[src/rtl/exec_sequencer_pkg.sv]
// Shared definitions for the execution sequencer.
//
// Purpose
//   Holds the 2-bit state encoding that the sequencer drives on its state
//   output. Board-level logic (status LEDs, 7-segment display) imports the
//   same package, so the codes cannot drift apart.
//
// Contents
//   seq_state_e      : IDLE=00, STEP=01, RUN=10, HALT=11
//   SEQ_STATE_W      : width of the state code
//   state_is_active  : helper, 1 when the datapath may still be clocked

package exec_sequencer_pkg;

  localparam int SEQ_STATE_W = 2;

  typedef enum logic [SEQ_STATE_W-1:0] {
    ST_IDLE = 2'b00,
    ST_STEP = 2'b01,
    ST_RUN  = 2'b10,
    ST_HALT = 2'b11
  } seq_state_e;

  // HALT is the only state from which no further cpu_en can be issued.
  function automatic logic state_is_active(input seq_state_e s);
    return (s != ST_HALT);
  endfunction

endpackage

[src/rtl/exec_sequencer_if.sv]
// Board/datapath-facing signal bundle of the execution sequencer.
//
// Purpose
//   Groups the raw operator inputs, the PC feedback from the datapath and the
//   sequencer's status outputs into one interface.
//
// Signals
//   step_btn   : raw step push-button (asynchronous, bouncy)
//   run_sw     : raw run switch (asynchronous, bouncy), 1 = free-run
//   pc         : current (pre-update) program counter value
//   cpu_en     : datapath clock enable
//   state      : sequencer state code (see exec_sequencer_pkg)
//   halted     : 1 while the sequencer is in HALT
//   step_count : saturating number of cpu_en pulses since reset
//
// Handshake contract: there is no back-pressure. cpu_en is a registered
// single-cycle strobe; the datapath must advance PC/RegA/RegB exactly once
// on every rising clk edge that ends a cycle with cpu_en=1, and pc must show
// the pre-advance value during that cycle.
//
// Modports
//   master : board/datapath side (drives inputs, observes status)
//   slave  : sequencer side

interface exec_sequencer_if #(
  parameter int PC_W  = 8,
  parameter int CNT_W = 16
);

  logic             step_btn;
  logic             run_sw;
  logic [PC_W-1:0]  pc;
  logic             cpu_en;
  logic [1:0]       state;
  logic             halted;
  logic [CNT_W-1:0] step_count;

  modport master (
    output step_btn,
    output run_sw,
    output pc,
    input  cpu_en,
    input  state,
    input  halted,
    input  step_count
  );

  modport slave (
    input  step_btn,
    input  run_sw,
    input  pc,
    output cpu_en,
    output state,
    output halted,
    output step_count
  );

endinterface

[src/rtl/exec_sequencer_debouncer.sv]
// Synchroniser + debouncer for one raw mechanical input.
//
// Purpose
//   Brings an asynchronous, bouncy input into the clk domain through a 2-FF
//   synchroniser and only lets the filtered output change after the
//   synchronised value has disagreed with it for DEBOUNCE_CYCLES consecutive
//   cycles. Raw edge to stable edge latency is 2 + DEBOUNCE_CYCLES cycles.
//
// Ports
//   clk      : board clock
//   rst      : asynchronous reset, active-high (all state cleared to 0)
//   raw_i    : raw asynchronous input
//   stable_o : debounced level

module exec_sequencer_debouncer #(
  parameter int DEBOUNCE_CYCLES = 50000
) (
  input  logic clk,
  input  logic rst,
  input  logic raw_i,
  output logic stable_o
);

  localparam int CW = $clog2(DEBOUNCE_CYCLES);
  localparam logic [CW-1:0] CNT_LAST = CW'(DEBOUNCE_CYCLES - 1);

  logic          meta_q;
  logic          sync_q;
  logic          stable_q;
  logic [CW-1:0] cnt_q;

  always_ff @(posedge clk or posedge rst) begin
    if (rst) begin
      meta_q   <= 1'b0;
      sync_q   <= 1'b0;
      stable_q <= 1'b0;
      cnt_q    <= '0;
    end else begin
      meta_q <= raw_i;
      sync_q <= meta_q;
      // Any cycle of agreement restarts the count, so only an unbroken run
      // of DEBOUNCE_CYCLES disagreeing samples flips the output.
      if (sync_q == stable_q) begin
        cnt_q <= '0;
      end else if (cnt_q == CNT_LAST) begin
        stable_q <= sync_q;
        cnt_q    <= '0;
      end else begin
        cnt_q <= cnt_q + CW'(1);
      end
    end
  end

  assign stable_o = stable_q;

endmodule

[src/rtl/exec_sequencer.sv]
// Execution sequencer for the accumulator CPU.
//
// Purpose
//   Replaces "switch as clock" with a single board clock plus a one-cycle
//   clock enable (cpu_en) for PC, RegA and RegB. Supports single-step from a
//   debounced button, free-run at one instruction every RUN_DIV cycles from a
//   debounced switch, and a sticky halt once an instruction is executed with
//   pc == HALT_PC.
//
// Parameters
//   DEBOUNCE_CYCLES : stable cycles needed before a debounced input changes
//   RUN_DIV         : clk cycles between cpu_en pulses in RUN
//   PC_W            : width of pc
//   HALT_PC         : an instruction executed at this address halts
//   CNT_W           : width of step_count
//
// Ports
//   clk : board clock, all state on posedge
//   rst : asynchronous reset, active-high
//   bus : exec_sequencer_if.slave (step_btn, run_sw, pc in;
//         cpu_en, state, halted, step_count out)

module exec_sequencer
  import exec_sequencer_pkg::*;
#(
  parameter int              DEBOUNCE_CYCLES = 50000,
  parameter int              RUN_DIV         = 5000000,
  parameter int              PC_W            = 8,
  parameter logic [PC_W-1:0] HALT_PC         = {PC_W{1'b1}},
  parameter int              CNT_W           = 16
) (
  input  logic              clk,
  input  logic              rst,
  exec_sequencer_if.slave   bus
);

  localparam int               DIV_W    = $clog2(RUN_DIV);
  localparam logic [DIV_W-1:0] DIV_LAST = DIV_W'(RUN_DIV - 1);

  // ---------------------------------------------------------------------
  // Debounced operator inputs
  // ---------------------------------------------------------------------
  logic step_db;
  logic run_db;
  logic step_prev_q;
  logic step_press;

  exec_sequencer_debouncer #(
    .DEBOUNCE_CYCLES (DEBOUNCE_CYCLES)
  ) u_db_step (
    .clk      (clk),
    .rst      (rst),
    .raw_i    (bus.step_btn),
    .stable_o (step_db)
  );

  exec_sequencer_debouncer #(
    .DEBOUNCE_CYCLES (DEBOUNCE_CYCLES)
  ) u_db_run (
    .clk      (clk),
    .rst      (rst),
    .raw_i    (bus.run_sw),
    .stable_o (run_db)
  );

  // High for exactly the first cycle in which the debounced button is high.
  assign step_press = step_db & ~step_prev_q;

  // ---------------------------------------------------------------------
  // Sequencer FSM, run divider, halt compare and pulse counter
  // ---------------------------------------------------------------------
  seq_state_e       state_q;
  logic             cpu_en_q;
  logic             halted_q;
  logic [DIV_W-1:0] div_q;
  logic [CNT_W-1:0] cnt_q;
  logic             halt_hit;

  // The instruction executing in a cpu_en cycle is the one at the current
  // (pre-advance) pc, so the halt decision is taken at the edge that ends
  // the enable cycle.
  assign halt_hit = cpu_en_q && (bus.pc == HALT_PC);

  always_ff @(posedge clk or posedge rst) begin
    if (rst) begin
      state_q     <= ST_IDLE;
      cpu_en_q    <= 1'b0;
      halted_q    <= 1'b0;
      div_q       <= '0;
      cnt_q       <= '0;
      step_prev_q <= 1'b0;
    end else begin
      step_prev_q <= step_db;
      cpu_en_q    <= 1'b0;

      // Saturating count of issued pulses.
      if (cpu_en_q && (cnt_q != {CNT_W{1'b1}})) begin
        cnt_q <= cnt_q + CNT_W'(1);
      end

      if (state_is_active(state_q)) begin
        if (halt_hit) begin
          // Halt wins over a simultaneous run-switch drop.
          state_q  <= ST_HALT;
          halted_q <= 1'b1;
          div_q    <= '0;
        end else begin
          case (state_q)
            ST_IDLE: begin
              // RUN has priority; a press arriving together with the run
              // switch is discarded.
              if (run_db) begin
                state_q <= ST_RUN;
                div_q   <= '0;
              end else if (step_press) begin
                state_q  <= ST_STEP;
                cpu_en_q <= 1'b1;
              end
            end

            ST_STEP: begin
              // One enable cycle only; the halt compare above covers the
              // HALT_PC case.
              state_q <= ST_IDLE;
            end

            ST_RUN: begin
              // Leaving RUN outranks a divider tick; step_press is ignored.
              if (!run_db) begin
                state_q <= ST_IDLE;
                div_q   <= '0;
              end else if (div_q == DIV_LAST) begin
                div_q    <= '0;
                cpu_en_q <= 1'b1;
              end else begin
                div_q <= div_q + DIV_W'(1);
              end
            end

            default: begin
              state_q <= ST_IDLE;
            end
          endcase
        end
      end
    end
  end

  assign bus.cpu_en     = cpu_en_q;
  assign bus.state      = state_q;
  assign bus.halted     = halted_q;
  assign bus.step_count = cnt_q;

endmodule
[src/flat_wrapper.sv]
// flat-port wrapper written by rule: the top's interface ports become plain ports
module exec_sequencer_flat import exec_sequencer_pkg::*;
#(
  parameter int              DEBOUNCE_CYCLES = 50000,
  parameter int              RUN_DIV         = 5000000,
  parameter int              PC_W            = 8,
  parameter logic [PC_W-1:0] HALT_PC         = {PC_W{1'b1}},
  parameter int              CNT_W           = 16
)
  (clk, rst, bus_step_btn, bus_run_sw, bus_pc, bus_cpu_en, bus_state, bus_halted, bus_step_count);
  exec_sequencer_if #(.PC_W(PC_W), .CNT_W(CNT_W)) bus_i ();
  input  logic clk;
  input  logic rst;
  input wire logic [$bits(bus_i.step_btn)-1:0] bus_step_btn;
  input wire logic [$bits(bus_i.run_sw)-1:0] bus_run_sw;
  input wire logic [$bits(bus_i.pc)-1:0] bus_pc;
  output wire logic [$bits(bus_i.cpu_en)-1:0] bus_cpu_en;
  output wire logic [$bits(bus_i.state)-1:0] bus_state;
  output wire logic [$bits(bus_i.halted)-1:0] bus_halted;
  output wire logic [$bits(bus_i.step_count)-1:0] bus_step_count;
  assign bus_i.step_btn = bus_step_btn;
  assign bus_i.run_sw = bus_run_sw;
  assign bus_i.pc = bus_pc;
  assign bus_cpu_en = bus_i.cpu_en;
  assign bus_state = bus_i.state;
  assign bus_halted = bus_i.halted;
  assign bus_step_count = bus_i.step_count;
  exec_sequencer #(.DEBOUNCE_CYCLES(DEBOUNCE_CYCLES), .RUN_DIV(RUN_DIV), .PC_W(PC_W), .HALT_PC(HALT_PC), .CNT_W(CNT_W)) u_core (.clk(clk), .rst(rst), .bus(bus_i));
endmodule
[config.mk]
export PLATFORM = asap7
export DESIGN_NAME = exec_sequencer_flat
export DESIGN_NICKNAME = d
export VERILOG_FILES = /design/src/rtl/exec_sequencer_pkg.sv /design/src/rtl/exec_sequencer_if.sv /design/src/rtl/exec_sequencer_debouncer.sv /design/src/rtl/exec_sequencer.sv /design/src/flat_wrapper.sv
export SDC_FILE = /design/constraint.sdc
export NUM_CORES = 1
export LEC_CHECK = 0
export BUFFER_PORTS_ARGS = -buffer_cell BUFx2_ASAP7_75t_R
export CAP_MARGIN = 15
export CORE_UTILIZATION = 45
export CORNER = TC
export CTS_BUF_LIST = BUFx16f_ASAP7_75t_R
export CTS_CLUSTER_SIZE = 14
export DETAILED_ROUTE_END_ITERATION = 7
export PLACE_DENSITY = 0.67
export SKIP_LAST_GASP = 1
export SLEW_MARGIN = 0
export SYNTH_ARGS = -nofsm -noshare
export SYNTH_HDL_FRONTEND = slang
export SYNTH_SLANG_ARGS = --single-unit
[constraint.sdc]
# times in ps, capacitances in fF
create_clock -name clk -period 390 [get_ports clk]
set_input_delay 39 -clock clk [delete_from_list [all_inputs] [get_ports clk]]
set_output_delay 39 -clock clk [all_outputs]
set_load 1 [all_outputs]
# Word level (Yosys, flattened, before mapping)
# Cells that the tools add are included.
[totals]
inputBits = 12
register_bits = 82
out_inout_bits = 20
[classes]
eq_ne = 12
add_sub_neg = 4
n_mux = 21
bitwise_logic = 4
n_reduce_logical = 9
[op_table]
columns = ["cell", "count"]
rows = [
  ["2-to-1 mux 23 bit", 4],
  ["2-to-1 mux 16 bit", 4],
  ["adder 16 x 1 -> 16 bit (second input constant)", 3],
  ["one-hot mux 23 bit (2 select lines)", 1],
  ["equality test 16 bit (second input constant)", 2],
  ["adder 23 x 1 -> 23 bit (second input constant)", 1],
  ["equality test 23 bit (second input constant)", 1],
  ["inequality test 16 bit (second input constant)", 1],
  ["equality test 8 bit (second input constant)", 1],
  ["2-to-1 mux 2 bit", 4],
  ["2-to-1 mux 1 bit", 6],
  ["inequality test 3 x 2 -> 1 bit (second input constant)", 2],
  ["AND reduction 2 bit", 3],
  ["AND reduction 3 bit", 2],
  ["inequality test 4 x 2 -> 1 bit (second input constant)", 1],
  ["one-hot mux 2 bit (2 select lines)", 1],
  ["NOT 1 bit", 3],
  ["nonzero test 3 bit", 1],
  ["equality test 1 bit", 2],
  ["equality test 2 bit (second input constant)", 1],
  ["logical AND 1 bit", 2],
  ["zero test 2 bit", 1],
  ["inequality test 2 bit (second input constant)", 1],
  ["one-hot mux 1 bit (2 select lines)", 1],
  ["bitwise AND 1 bit", 1],
]

# Longest topological paths before layout
# Gate-level depths: netlist of the first run.
[depth]
ltp_word = 7
ltp_mapped = 7
mapped_depth_nobuf = 5

# By module
# A second synthesis of the first run with hierarchy kept.
[unflattened]
hier_cells = 409
area_unflattened_um2 = 62.752
[by_module_without_submodules]
columns = ["module", "cells_each", "instances", "area_each_um2"]
rows = [
  ["exec_sequencer", 235, 1, 35.196],
  ["exec_sequencer_debouncer", 87, 2, 13.778],
]

# Worst setup path before layout of the first run
# OpenSTA, ideal clock, no wires.
[synth_timing]
kind = "flip-flop to flip-flop"
from = "reg u_core.cnt_q[1], in the netlist u_core.bus.step_count[1]"
to = "reg u_core.cnt_q[15], in the netlist u_core.bus.step_count[15]"
arrival_ps = 277.8
synth_period_minus_slack_ps = 304.5
path_buffers = 0
stages_incl_launch_ff = 6
slack_ps = 85.5
path_cell_list = "DFFASRHQNx1 OR4x1 OR5x1 OR4x1 OR3x1 NAND2x1"
[synth_via]
elab_chain_len = 2
[synth_lines]
columns = ["item", "line", "text"]
rows = [
  ["start, declared", "exec_sequencer.sv:76", "logic [CNT_W-1:0] cnt_q;"],
  ["start signal, assigned", "exec_sequencer.sv:98", "cnt_q <= cnt_q + CNT_W'(1);"],
  ["branches (longest 2 deep; another with adder 16 x 1 -> 16 bit)", "--", ""],
]
# Several ways; the timed one is not identified.
# A chain may end at the register's enable or synchronous reset.

# Worst setup path after layout of the first run
[layout_timing]
from = "reg u_core.div_q[0]"
to = "reg u_core.div_q[11]"
[layout_via]
elab_chain_len = 5
[layout_lines]
columns = ["item", "line", "text"]
rows = [
  ["start, declared", "exec_sequencer.sv:75", "logic [DIV_W-1:0] div_q;"],
  ["start signal, assigned", "exec_sequencer.sv:136", "div_q <= div_q + DIV_W'(1);"],
  ["adder 23 x 1 -> 23 bit / equality test 23 bit (equally long branches)", "exec_sequencer.sv:136, exec_sequencer.sv:132", ""],
  ["2-to-1 mux 23 bit (*)", "exec_sequencer.sv:132", "end else if (div_q == DIV_LAST) begin"],
  ["2-to-1 mux 23 bit (*)", "exec_sequencer.sv:129", "if (!run_db) begin"],
  ["one-hot mux 23 bit (2 select lines) (*)", "exec_sequencer.sv:108", "case (state_q)"],
  ["2-to-1 mux 23 bit (*)", "exec_sequencer.sv:102", "if (halt_hit) begin"],
]
# Every way passes the cells marked *; elsewhere a longest branch is shown, timed or not.

==> flow_summary.ini, run 1 <==
[worst_setup_path]
reg2regPathDepth = 6
cp.required_ps = 429
path_max_fanout = 23
path_delay_family = simple AND/OR/NAND/NOR gates
critical_path_arrival_ps = 357
crit_chain = OR4x1 > NOR3x1 > AO31x2 > AOI221x1 > BUFx3 > OA211x2
cp-end-kind = flip-flop
r2r-start = u_core.div_q[0]$_DFFE_PP0P_
cp-start-kind = flip-flop
cpPeakStageDelay_ps = 75
critPathBufInv = 1
crit_type = reg -> reg
r2r_setup_slack_ps = 72
r2r-end = u_core.div_q[11]$_DFFE_PP0P_
cp_slowest_cell = DFFASRHQNx1

[placement]
dpl_cell_area_um2 = 68.5
dpl.cell_count = 578
hpwl_um = 725
globalplace.congestion = 0.531
io_buffers = 31

[final_layout]
stdcell_area_um2 = 72.1
final_cell_count_no_fill = 596
diodes = 0
nets = 519
drive_above_1_share_pct = 26.4
area_growth_pct = 18.8

[timing]
fin_setup_tns_ps = 0
max_freq_ghz = 3.15
clock_skew_ps = 4.76
slew-limit-headroom_pct = 46.7
period_needed_ps = 318
fin_crit_sh_pct = 81.4
hold_viol_final = 0
rsz0062_at_grt = no
slew_violations = 0
setup_viol = 0
tightest_slew_ps = 171

[routing]
drt_first_pass_iters = 3
postRouteAntennaNets = 0
vias = 4029
route.m3.wl_um = 503
wl_m2_um = 415
drt_iter0_drc = 93
via_per_inst = 6.76
highest_layer = M5
drc = 0
wl_per_cell_um = 1.69
drt_wl_total_um = 1010
wl_m4_um = 64

[power]
p_leak_nw = 58.2
pwr-share-clk_pct = 59.3
intPower_uw = 336
switching_share_pct = 26.9
finalPower_uw = 460
ir_drop_mv = 3.01
power.switching_uw = 124
power.density_nw_per_um2 = 6380
p_comb_share_pct = 4.4
seqPwrFrac_pct = 36.3

[global_routing]
grt_pass1_vias = 3723
grt_pass1_wl_um = 1700
overflow = 0
grt_use_total_pct = 7.11
grt_max_degree = 45

[yosys]
synthAdderAreaFrac_pct = 0
synth_top_cell_area_share_pct = 51.2
yosys_warnings = 1
yosys.cell_count.top_type = DFFASRHQNx1
synth_comb_area_leader = simple AND/OR/NAND/NOR gates
synth_seq_cells = 82
synth_ff_type = DFFASRHQNx1
yosys.area.top_type = DFFASRHQNx1
async_reset_ff_share_pct = 100
synthSimpleGateAreaFrac_pct = 27.2
avgSynthCellArea_um2 = 0.156
ys_top_cells_by_count = DFFASRHQNx1 (82), OAI21x1 (34), INVx1 (33)
synth_xor_xnor_area_share_pct = 5.36
synth.distinct_cells = 26
yosys-top-cells-area = DFFASRHQNx1 (51%), OAI21x1 (6.5%), OR4x1 (5.2%), AND3x1 (4.2%), NAND2x1 (4.0%)
syn_inst = 390
synthesis.area_um2 = 60.7
ys_seq_area_share_pct = 51.2
synth_compound_area_share_pct = 12.2

[clocking]
clock_latency_ps = 49
htreeDepth = 3
clock-sinks = 82
root_buffer = BUFx16f
ctsResizeCount = 0
numCtsBuffers = 9
path_clk_slew_ps = 12
clock_path_buffers = 2
cts_tree = built

[outcome]
status = complete, no violations

[floorplanning]
fp.dieH_um = 13.6
fp-row-count = 42
io_pins = 32
die_x_um = 13.6
coreArea_um2 = 131
initial_core_util_pct = 46.3
die-area_um2 = 185

[hold_path]
holdPathEnd = u_core.u_db_step.meta_q$_DFF_PP0_
hp-class = in -> reg
min_path_cells = 2
hp-start = bus_step_btn

[job]
drv_cap = 0
flip-flops by register name (all words and copies together) (netlist names):
signal / flops
u_core.u_db_run.meta_q: 1
u_core.bus.cpu_en: 1
u_core.bus.step_count: 16
u_core.step_prev_q: 1
u_core.u_db_step.meta_q: 1
u_core.u_db_run.sync_q: 1
u_core.u_db_step.stable_o: 1
u_core.u_db_step.sync_q: 1
u_core.bus.halted: 1
u_core.u_db_step.cnt_q: 16
u_core.bus.state: 2
u_core.div_q: 23
u_core.u_db_run.stable_o: 1
u_core.u_db_run.cnt_q: 16
per-layer routing:
| metal | track usage, % | up-vias |
|---|---|---|
| M5 | 2.58 | 0 |
| M4 | 1.79 | 29 |
| M6 | 0 | 0 |
| M7 | 0 | - |
| M1 | - | 1517 |
| M3 | 14.0 | 167 |
| M2 | 16.6 | 2316 |
worst max-delay path by stage:
stage | slack [ps] | depth (start not counted) | to | startpoint
detailed placement | 72 | 5 | u_core.bus.step_count[13]$_DFFE_PP0P_ | u_core.bus.step_count[1]$_DFFE_PP0P_
global placement | 77 | 5 | u_core.u_db_step.cnt_q[15]$_DFF_PP0_ | u_core.u_db_step.cnt_q[0]$_DFF_PP0_
floorplan | 86 | 5 | u_core.bus.step_count[15]$_DFFE_PP0P_ | u_core.bus.step_count[1]$_DFFE_PP0P_
CTS | 74 | 5 | u_core.u_db_step.cnt_q[15]$_DFF_PP0_ | u_core.u_db_step.cnt_q[0]$_DFF_PP0_
finish | 72 | 6 | u_core.div_q[11]$_DFFE_PP0P_ | u_core.div_q[0]$_DFFE_PP0P_
global route | 63 | 6 | u_core.div_q[21]$_DFFE_PP0P_ | u_core.bus.cpu_en$_DFF_PP0_
worst reg2reg max path, stage delays in order, from the launching register on:
cell	delay, ps
DFFASRHQNx1	75
OR4x1	70
NOR3x1	33
AO31x2	26
AOI221x1	15
BUFx3	40
OA211x2	50
kinds of logic (layout without fill, tap and decap cells):
group	after synthesis	after routing
AND/OR/NAND/NOR	178	178
flip-flops	82	82
AO/OA/AOI/OAI	63	63
buffers and inverters	46	87
XOR/XNOR	20	20
other	1	82
timing repair:
| action | 4_1_cts | 5_1_grt |
|---|---|---|
| setup buffers | 0 | 0 |
| hold buffers | 2 | 0 |
| hold endpoints to repair | 2 | 0 |
cell usage in the layout (no fill, tap or decap), drive strengths merged, types with 9 or more instances in the layout:
cell and count:
OA211 19, OR3 28, OR4 31, BUF 46
NAND2 28, DFFASRHQN 82, INV 41, XOR2 9
AND3 29, OR2 22, AND2 16, XNOR2 11
TIEHI 82, OAI21 34
stage by stage:
stage | hold slack (ps) | worst slack, ps | util, %
floorplan | 28.6 | 85.5 | -
global placement | 44.5 | 76.8 | 52.3
detailed placement | 44.7 | 72.2 | 52.3
CTS | 7.94 | 74.1 | 55.0
global route | 8.00 | 63.4 | 55.0
finish | 8.39 | 72.5 | 55.0
power by group through the flow:
| stage | Combinational, mW | Clock (mW) | Sequential [mW] |
|---|---|---|---|
| final | 0.0201 | 0.273 | 0.167 |
| after CTS | 0.0200 | 0.277 | 0.167 |
| after floorplan | 0.0156 | 0 | 0.170 |
| after detailed placement | 0.0196 | 0 | 0.170 |
| after global placement | 0.0195 | 0 | 0.170 |
| after global routing | 0.0217 | 0.285 | 0.167 |
area by class of cell:
class | count | area (um2)
multi-input cells | 261 | 27.1
flip-flops and latches | 82 | 31.1
inverters | 34 | 1.52
clock inverters | 7 | 0.554
repair buffers | 37 | 2.87
well taps | 84 | 2.45
clock buffers | 9 | 2.89
fillers | 681 | 58.9
tie cells | 82 | 3.59
Power figures use the tool's default switching activity.
==> inputs of run 2 (changes only) <==
==> constraint.sdc (replaced) <==
# times in ps, capacitances in fF
create_clock -name clk -period 320 [get_ports clk]
set_input_delay 32 -clock clk [delete_from_list [all_inputs] [get_ports clk]]
set_output_delay 32 -clock clk [all_outputs]
set_load 1 [all_outputs]
==> run 2 against run 1 <==
Global-route usage about the same. Largest power group unchanged. Critical endpoint is now u_core.div_q[19]$_DFFE_PP0P_. Core utilization increased by 1.2 points. Combinational power increased by 23%. Highest routed layer unchanged.
==> flow_summary.ini, run 2 (synthesis results as in run 1) <==
[final_layout]
fin_util_pct = 56.2
final_cell_count_no_fill = 615
area_growth_pct = 21.4
largest-register = u_core.div_q
drive_above_1_share_pct = 29.0
final_cell_mix = DFFASRHQNx1 (82), TIEHIx1 (82), OAI21x1 (34)
diodes = 0
nets = 538
largest_reg_flops = 23
fill_cells = 659

[timing]
max_freq_ghz = 3.28
period_needed_ps = 305
fin_setup_tns_ps = 0
slew_violations = 0
fin_crit_sh_pct = 95.3
hold_viol_final = 0
setup_viol = 0
rsz0062_at_grt = no
hold_slack_ps = 3.54
fin_ws_ps = 15.0
tightest_slew_ps = 136
clock_skew_ps = 3.85
slew-limit-headroom_pct = 57.6

[worst_setup_path]
path_delay_family = simple AND/OR/NAND/NOR gates
cp-end-kind = flip-flop
cp-start-kind = flip-flop
cp.required_ps = 349
path_max_fanout = 10
critPathLaunch = u_core.div_q[3]$_DFFE_PP0P_
cp_slowest_cell = OR4x1
critPathBufInv = 0
reg2regPathDepth = 5
r2r-end = u_core.div_q[19]$_DFFE_PP0P_
crit_type = reg -> reg
critical_path_arrival_ps = 334
cp_common_cell = OR4x1
crit_chain = OR4x1 > OR3x1 > OR4x1 > OAI21x1 > OA211x2
r2r_setup_slack_ps = 15
cpPeakStageDelay_ps = 70
r2r-start = u_core.div_q[3]$_DFFE_PP0P_

[placement]
hpwl_um = 744
io_buffers = 31
globalplace.congestion = 0.526
dpl.cell_count = 597
post-place-ws_ps = 17.9

[power]
power.density_nw_per_um2 = 7600
seqPwrFrac_pct = 36.3
p_comb_share_pct = 4.4
p_leak_nw = 61.9
pwr-share-clk_pct = 59.3
switching_share_pct = 26.9
power.switching_uw = 151
ir_drop_mv = 3.78
intPower_uw = 409

[routing]
wl_m2_um = 411
drc = 0
wl_m4_um = 80
route.m3.wl_um = 505
via_per_inst = 6.62
drt_iter0_drc = 102
postRouteAntennaNets = 0
drt_wl_total_um = 1020
wl_per_cell_um = 1.65
vias = 4070
drt_first_pass_iters = 4

[clocking]
ctsResizeCount = 0
path_clk_slew_ps = 11
root_buffer = BUFx16f
htreeDepth = 3
clock-sinks = 82
clock_path_buffers = 2
cts_tree = built
clock_latency_ps = 48
numCtsBuffers = 9

[hold_path]
min_path_cells = 2
holdPathEnd = u_core.u_db_step.meta_q$_DFF_PP0_
hp-class = in -> reg
hp-start = bus_step_btn

[floorplanning]
fp.dieH_um = 13.6
die-area_um2 = 185
die_x_um = 13.6
coreArea_um2 = 131
io_pins = 32
initial_core_util_pct = 46.3
fp-row-count = 42

[global_routing]
overflow = 0
grt_pass1_wl_um = 1700
grt_pass1_vias = 3704
grt_max_degree = 60
grt_use_total_pct = 7.07

[outcome]
status = complete, no violations

[job]
drv_cap = 0
## run 2: through the flow
stage	area (um2)	total power [mW]
2_1_floorplan	64.2	0.227
3_3_place_gp	70.1	0.231
3_5_place_dp	70.1	0.231
4_1_cts	73.7	0.565
5_1_grt	73.7	0.577
6_report	73.7	0.560
## run 2: final cells by class
class / instances / area, um2 / area share (%)
tie cells: 82 / 3.59 / 4.87
clock inverters: 7 / 0.539 / 0.732
clock buffers: 9 / 2.89 / 3.92
well taps: 84 / 2.45 / 3.32
repair buffers: 56 / 4.48 / 6.07
inverters: 34 / 1.52 / 2.06
flip-flops and latches: 82 / 31.1 / 42.2
multi-input cells: 261 / 27.1 / 36.8
## run 2: power groups by stage
stage                     logic, mW  clock network [mW]  registers (mW)
after floorplan              0.0190                   0           0.208
after global placement       0.0240                   0           0.207
after detailed placement     0.0242                   0           0.207
after CTS                    0.0247               0.337           0.203
after global routing         0.0268               0.347           0.203
final                        0.0247               0.332           0.203
## run 2: how the worst max path moves through the flow
stage,end,slack (ps),cells past startpoint
detailed placement,u_core.bus.step_count[15]$_DFFE_PP0P_,18,5
floorplan,u_core.bus.step_count[15]$_DFFE_PP0P_,16,5
finish,u_core.div_q[19]$_DFFE_PP0P_,15,5
CTS,u_core.div_q[1]$_DFFE_PP0P_,17,6
global route,u_core.div_q[7]$_DFFE_PP0P_,4,6
global placement,u_core.bus.step_count[15]$_DFFE_PP0P_,20,5
## run 2: layer usage
metal | up-vias | share of wire (%) | track usage [%]
M1 | 1557 | - | -
M2 | 2299 | 40 | 17.0
M3 | 194 | 50 | 13.5
M4 | 20 | 7.9 | 2.73
M5 | 0 | 1.8 | 1.55
M6 | 0 | 0 | 0
M7 | - | 0 | 0
## run 2: what timing repair did
item	4_1_cts	5_1_grt
setup buffers	0	0
hold endpoints to repair	2	0
hold buffers	2	0
==> inputs of run 3 (changes only) <==
--- a/config.mk
+++ b/config.mk
@@ -12,7 +12,7 @@
 export CTS_BUF_LIST = BUFx16f_ASAP7_75t_R
 export CTS_CLUSTER_SIZE = 14
 export DETAILED_ROUTE_END_ITERATION = 7
-export PLACE_DENSITY = 0.67
+export PLACE_DENSITY = 0.65
 export SKIP_LAST_GASP = 1
 export SLEW_MARGIN = 0
 export SYNTH_ARGS = -nofsm -noshare
==> run 3 against run 2 <==
Die area is the same. Critical endpoint is now u_core.div_q[2]$_DFFE_PP0P_. Non-clock buffer count unchanged. Highest routed layer unchanged. Final cell count unchanged. Clock skew increased by 1.8 ps.
==> flow_summary.ini, run 3 (synthesis results as in run 1) <==
[clocking]
cts_tree = built
root_buffer = BUFx16f
clock_path_buffers = 2
clock_latency_ps = 50
clock-sinks = 82
path_clk_slew_ps = 13
numCtsBuffers = 9
ctsResizeCount = 0
htreeDepth = 3

[placement]
hpwl_um = 756
dpl.cell_count = 597
dpl_cell_area_um2 = 70.2
io_buffers = 31
globalplace.congestion = 0.511

[timing]
hold_viol_final = 0
slew_violations = 0
period_needed_ps = 310
rsz0062_at_grt = no
clock_skew_ps = 5.62
hold_slack_ps = 2.04
setup_viol = 0
fin_setup_tns_ps = 0
fin_crit_sh_pct = 97.0
tightest_slew_ps = 143
max_freq_ghz = 3.22
slew-limit-headroom_pct = 55.2

[global_routing]
grt_pass1_wl_um = 1760
overflow = 0
grt_max_degree = 58
grt_pass1_vias = 3823
grt_use_total_pct = 7.38

[routing]
drt_first_pass_iters = 4
drc = 0
via_per_inst = 6.80
wl_per_cell_um = 1.70
vias = 4184
postRouteAntennaNets = 0
drt_wl_total_um = 1050
drt_iter0_drc = 100

[power]
pwr-share-clk_pct = 60.1
switching_share_pct = 27.7
seqPwrFrac_pct = 35.5
ir_drop_mv = 3.12
p_leak_nw = 62.2
power.density_nw_per_um2 = 7740
p_comb_share_pct = 4.4
power.switching_uw = 158
intPower_uw = 413
finalPower_uw = 572

[floorplanning]
die-area_um2 = 185
fp.dieH_um = 13.6
fp-row-count = 42
initial_core_util_pct = 46.3
coreArea_um2 = 131
die_x_um = 13.6
io_pins = 32

[final_layout]
drive_above_1_share_pct = 29.0
largest-register = u_core.div_q
nets = 538
largest_reg_flops = 23
final_cell_count_no_fill = 615
area_growth_pct = 21.7
diodes = 0
final_cell_mix = DFFASRHQNx1 (82), TIEHIx1 (82), OAI21x1 (34)
stdcell_area_um2 = 73.9

[worst_setup_path]
path_delay_family = simple AND/OR/NAND/NOR gates
cp_num_cells = 6
path_max_fanout = 23
cp-end-kind = flip-flop
cp-start-kind = flip-flop
crit_type = reg -> reg
r2r_setup_slack_ps = 10
cpPeakStageDelay_ps = 71
cp.required_ps = 360
r2r-start = u_core.div_q[1]$_DFFE_PP0P_
cp_slowest_cell = DFFASRHQNx1
r2r-end = u_core.div_q[2]$_DFFE_PP0P_
critPathBufInv = 1
crit_chain = OR4x1 > NOR3x1 > AO31x2 > AOI221x1 > BUFx3 > OA211x2
critical_path_arrival_ps = 350
reg2regPathDepth = 6

[hold_path]
holdPathEnd = u_core.u_db_step.meta_q$_DFF_PP0_
hp-start = bus_step_btn
min_path_cells = 2
hp-class = in -> reg

[outcome]
status = complete, no violations

[job]
drv_cap = 0
==> run 3: cell types whose count changed in the layout (fill, tap and decap cells not counted) <==
cell and change:
INVx6 +3, INVx3 -1, INVx5 +1, BUFx10 +1, INVx4 -3, BUFx6f -1
==> run 3: power by group through the flow <==
stage | logic, mW | registers (mW) | clock network, mW
after floorplan | 0.0190 | 0.208 | 0
after global placement | 0.0245 | 0.207 | 0
after detailed placement | 0.0246 | 0.207 | 0
after CTS | 0.0250 | 0.203 | 0.347
after global routing | 0.0270 | 0.203 | 0.358
final | 0.0251 | 0.203 | 0.343
==> run 3: through the flow <==
step / util (%) / worst slack (ps)
after floorplan: - / 15.5
after global placement: 53.5 / 17.6
after detailed placement: 53.5 / 15.4
after CTS: 56.4 / 13.2
after global routing: 56.4 / 4.70
final: 56.4 / 9.75
==> run 3: area by class of cell <==
type                       count  area (um2)
fill                         674        57.2
sequential                    82        31.1
multi-input combinational    261        27.1
timing repair buffer          56        4.53
tie                           82        3.59
clock buffer                   9        2.89
tap                           84        2.45
inverter                      34        1.52
clock inverter                 7       0.656
==> run 3: metal layers <==
metal	part of all wire, %	wire length, um	vias up	GRT usage [%]
M7	0	0	-	0
M6	0	0	0	0
M5	3.3	35	0	2.61
M4	7.3	76	36	2.23
M3	50	524	198	14.6
M2	39	410	2395	17.0
M1	-	-	1555	-
==> run 3: how the worst max path moves through the flow <==
stage                                               from                                    end  slack [ps]
floorplan           u_core.bus.step_count[1]$_DFFE_PP0P_  u_core.bus.step_count[15]$_DFFE_PP0P_          16
global placement    u_core.bus.step_count[2]$_DFFE_PP0P_  u_core.bus.step_count[15]$_DFFE_PP0P_          18
detailed placement           u_core.div_q[1]$_DFFE_PP0P_           u_core.div_q[19]$_DFFE_PP0P_          15
CTS                          u_core.div_q[1]$_DFFE_PP0P_           u_core.div_q[19]$_DFFE_PP0P_          13
global route                 u_core.div_q[1]$_DFFE_PP0P_            u_core.div_q[2]$_DFFE_PP0P_           5
finish                       u_core.div_q[1]$_DFFE_PP0P_            u_core.div_q[2]$_DFFE_PP0P_          10
==> run 3: worst reg2reg max path, stage by stage (launching register included) <==
cell	delay, ps
DFFASRHQNx1	71
OR4x1	70
NOR3x1	30
AO31x2	25
AOI221x1	15
BUFx3	37
OA211x2	54
==> run 3: repair_timing <==
item | in CTS | in global routing
setup buffers | 0 | 0
endpoints found under the hold margin | 2 | 0
hold buffers | 2 | 0
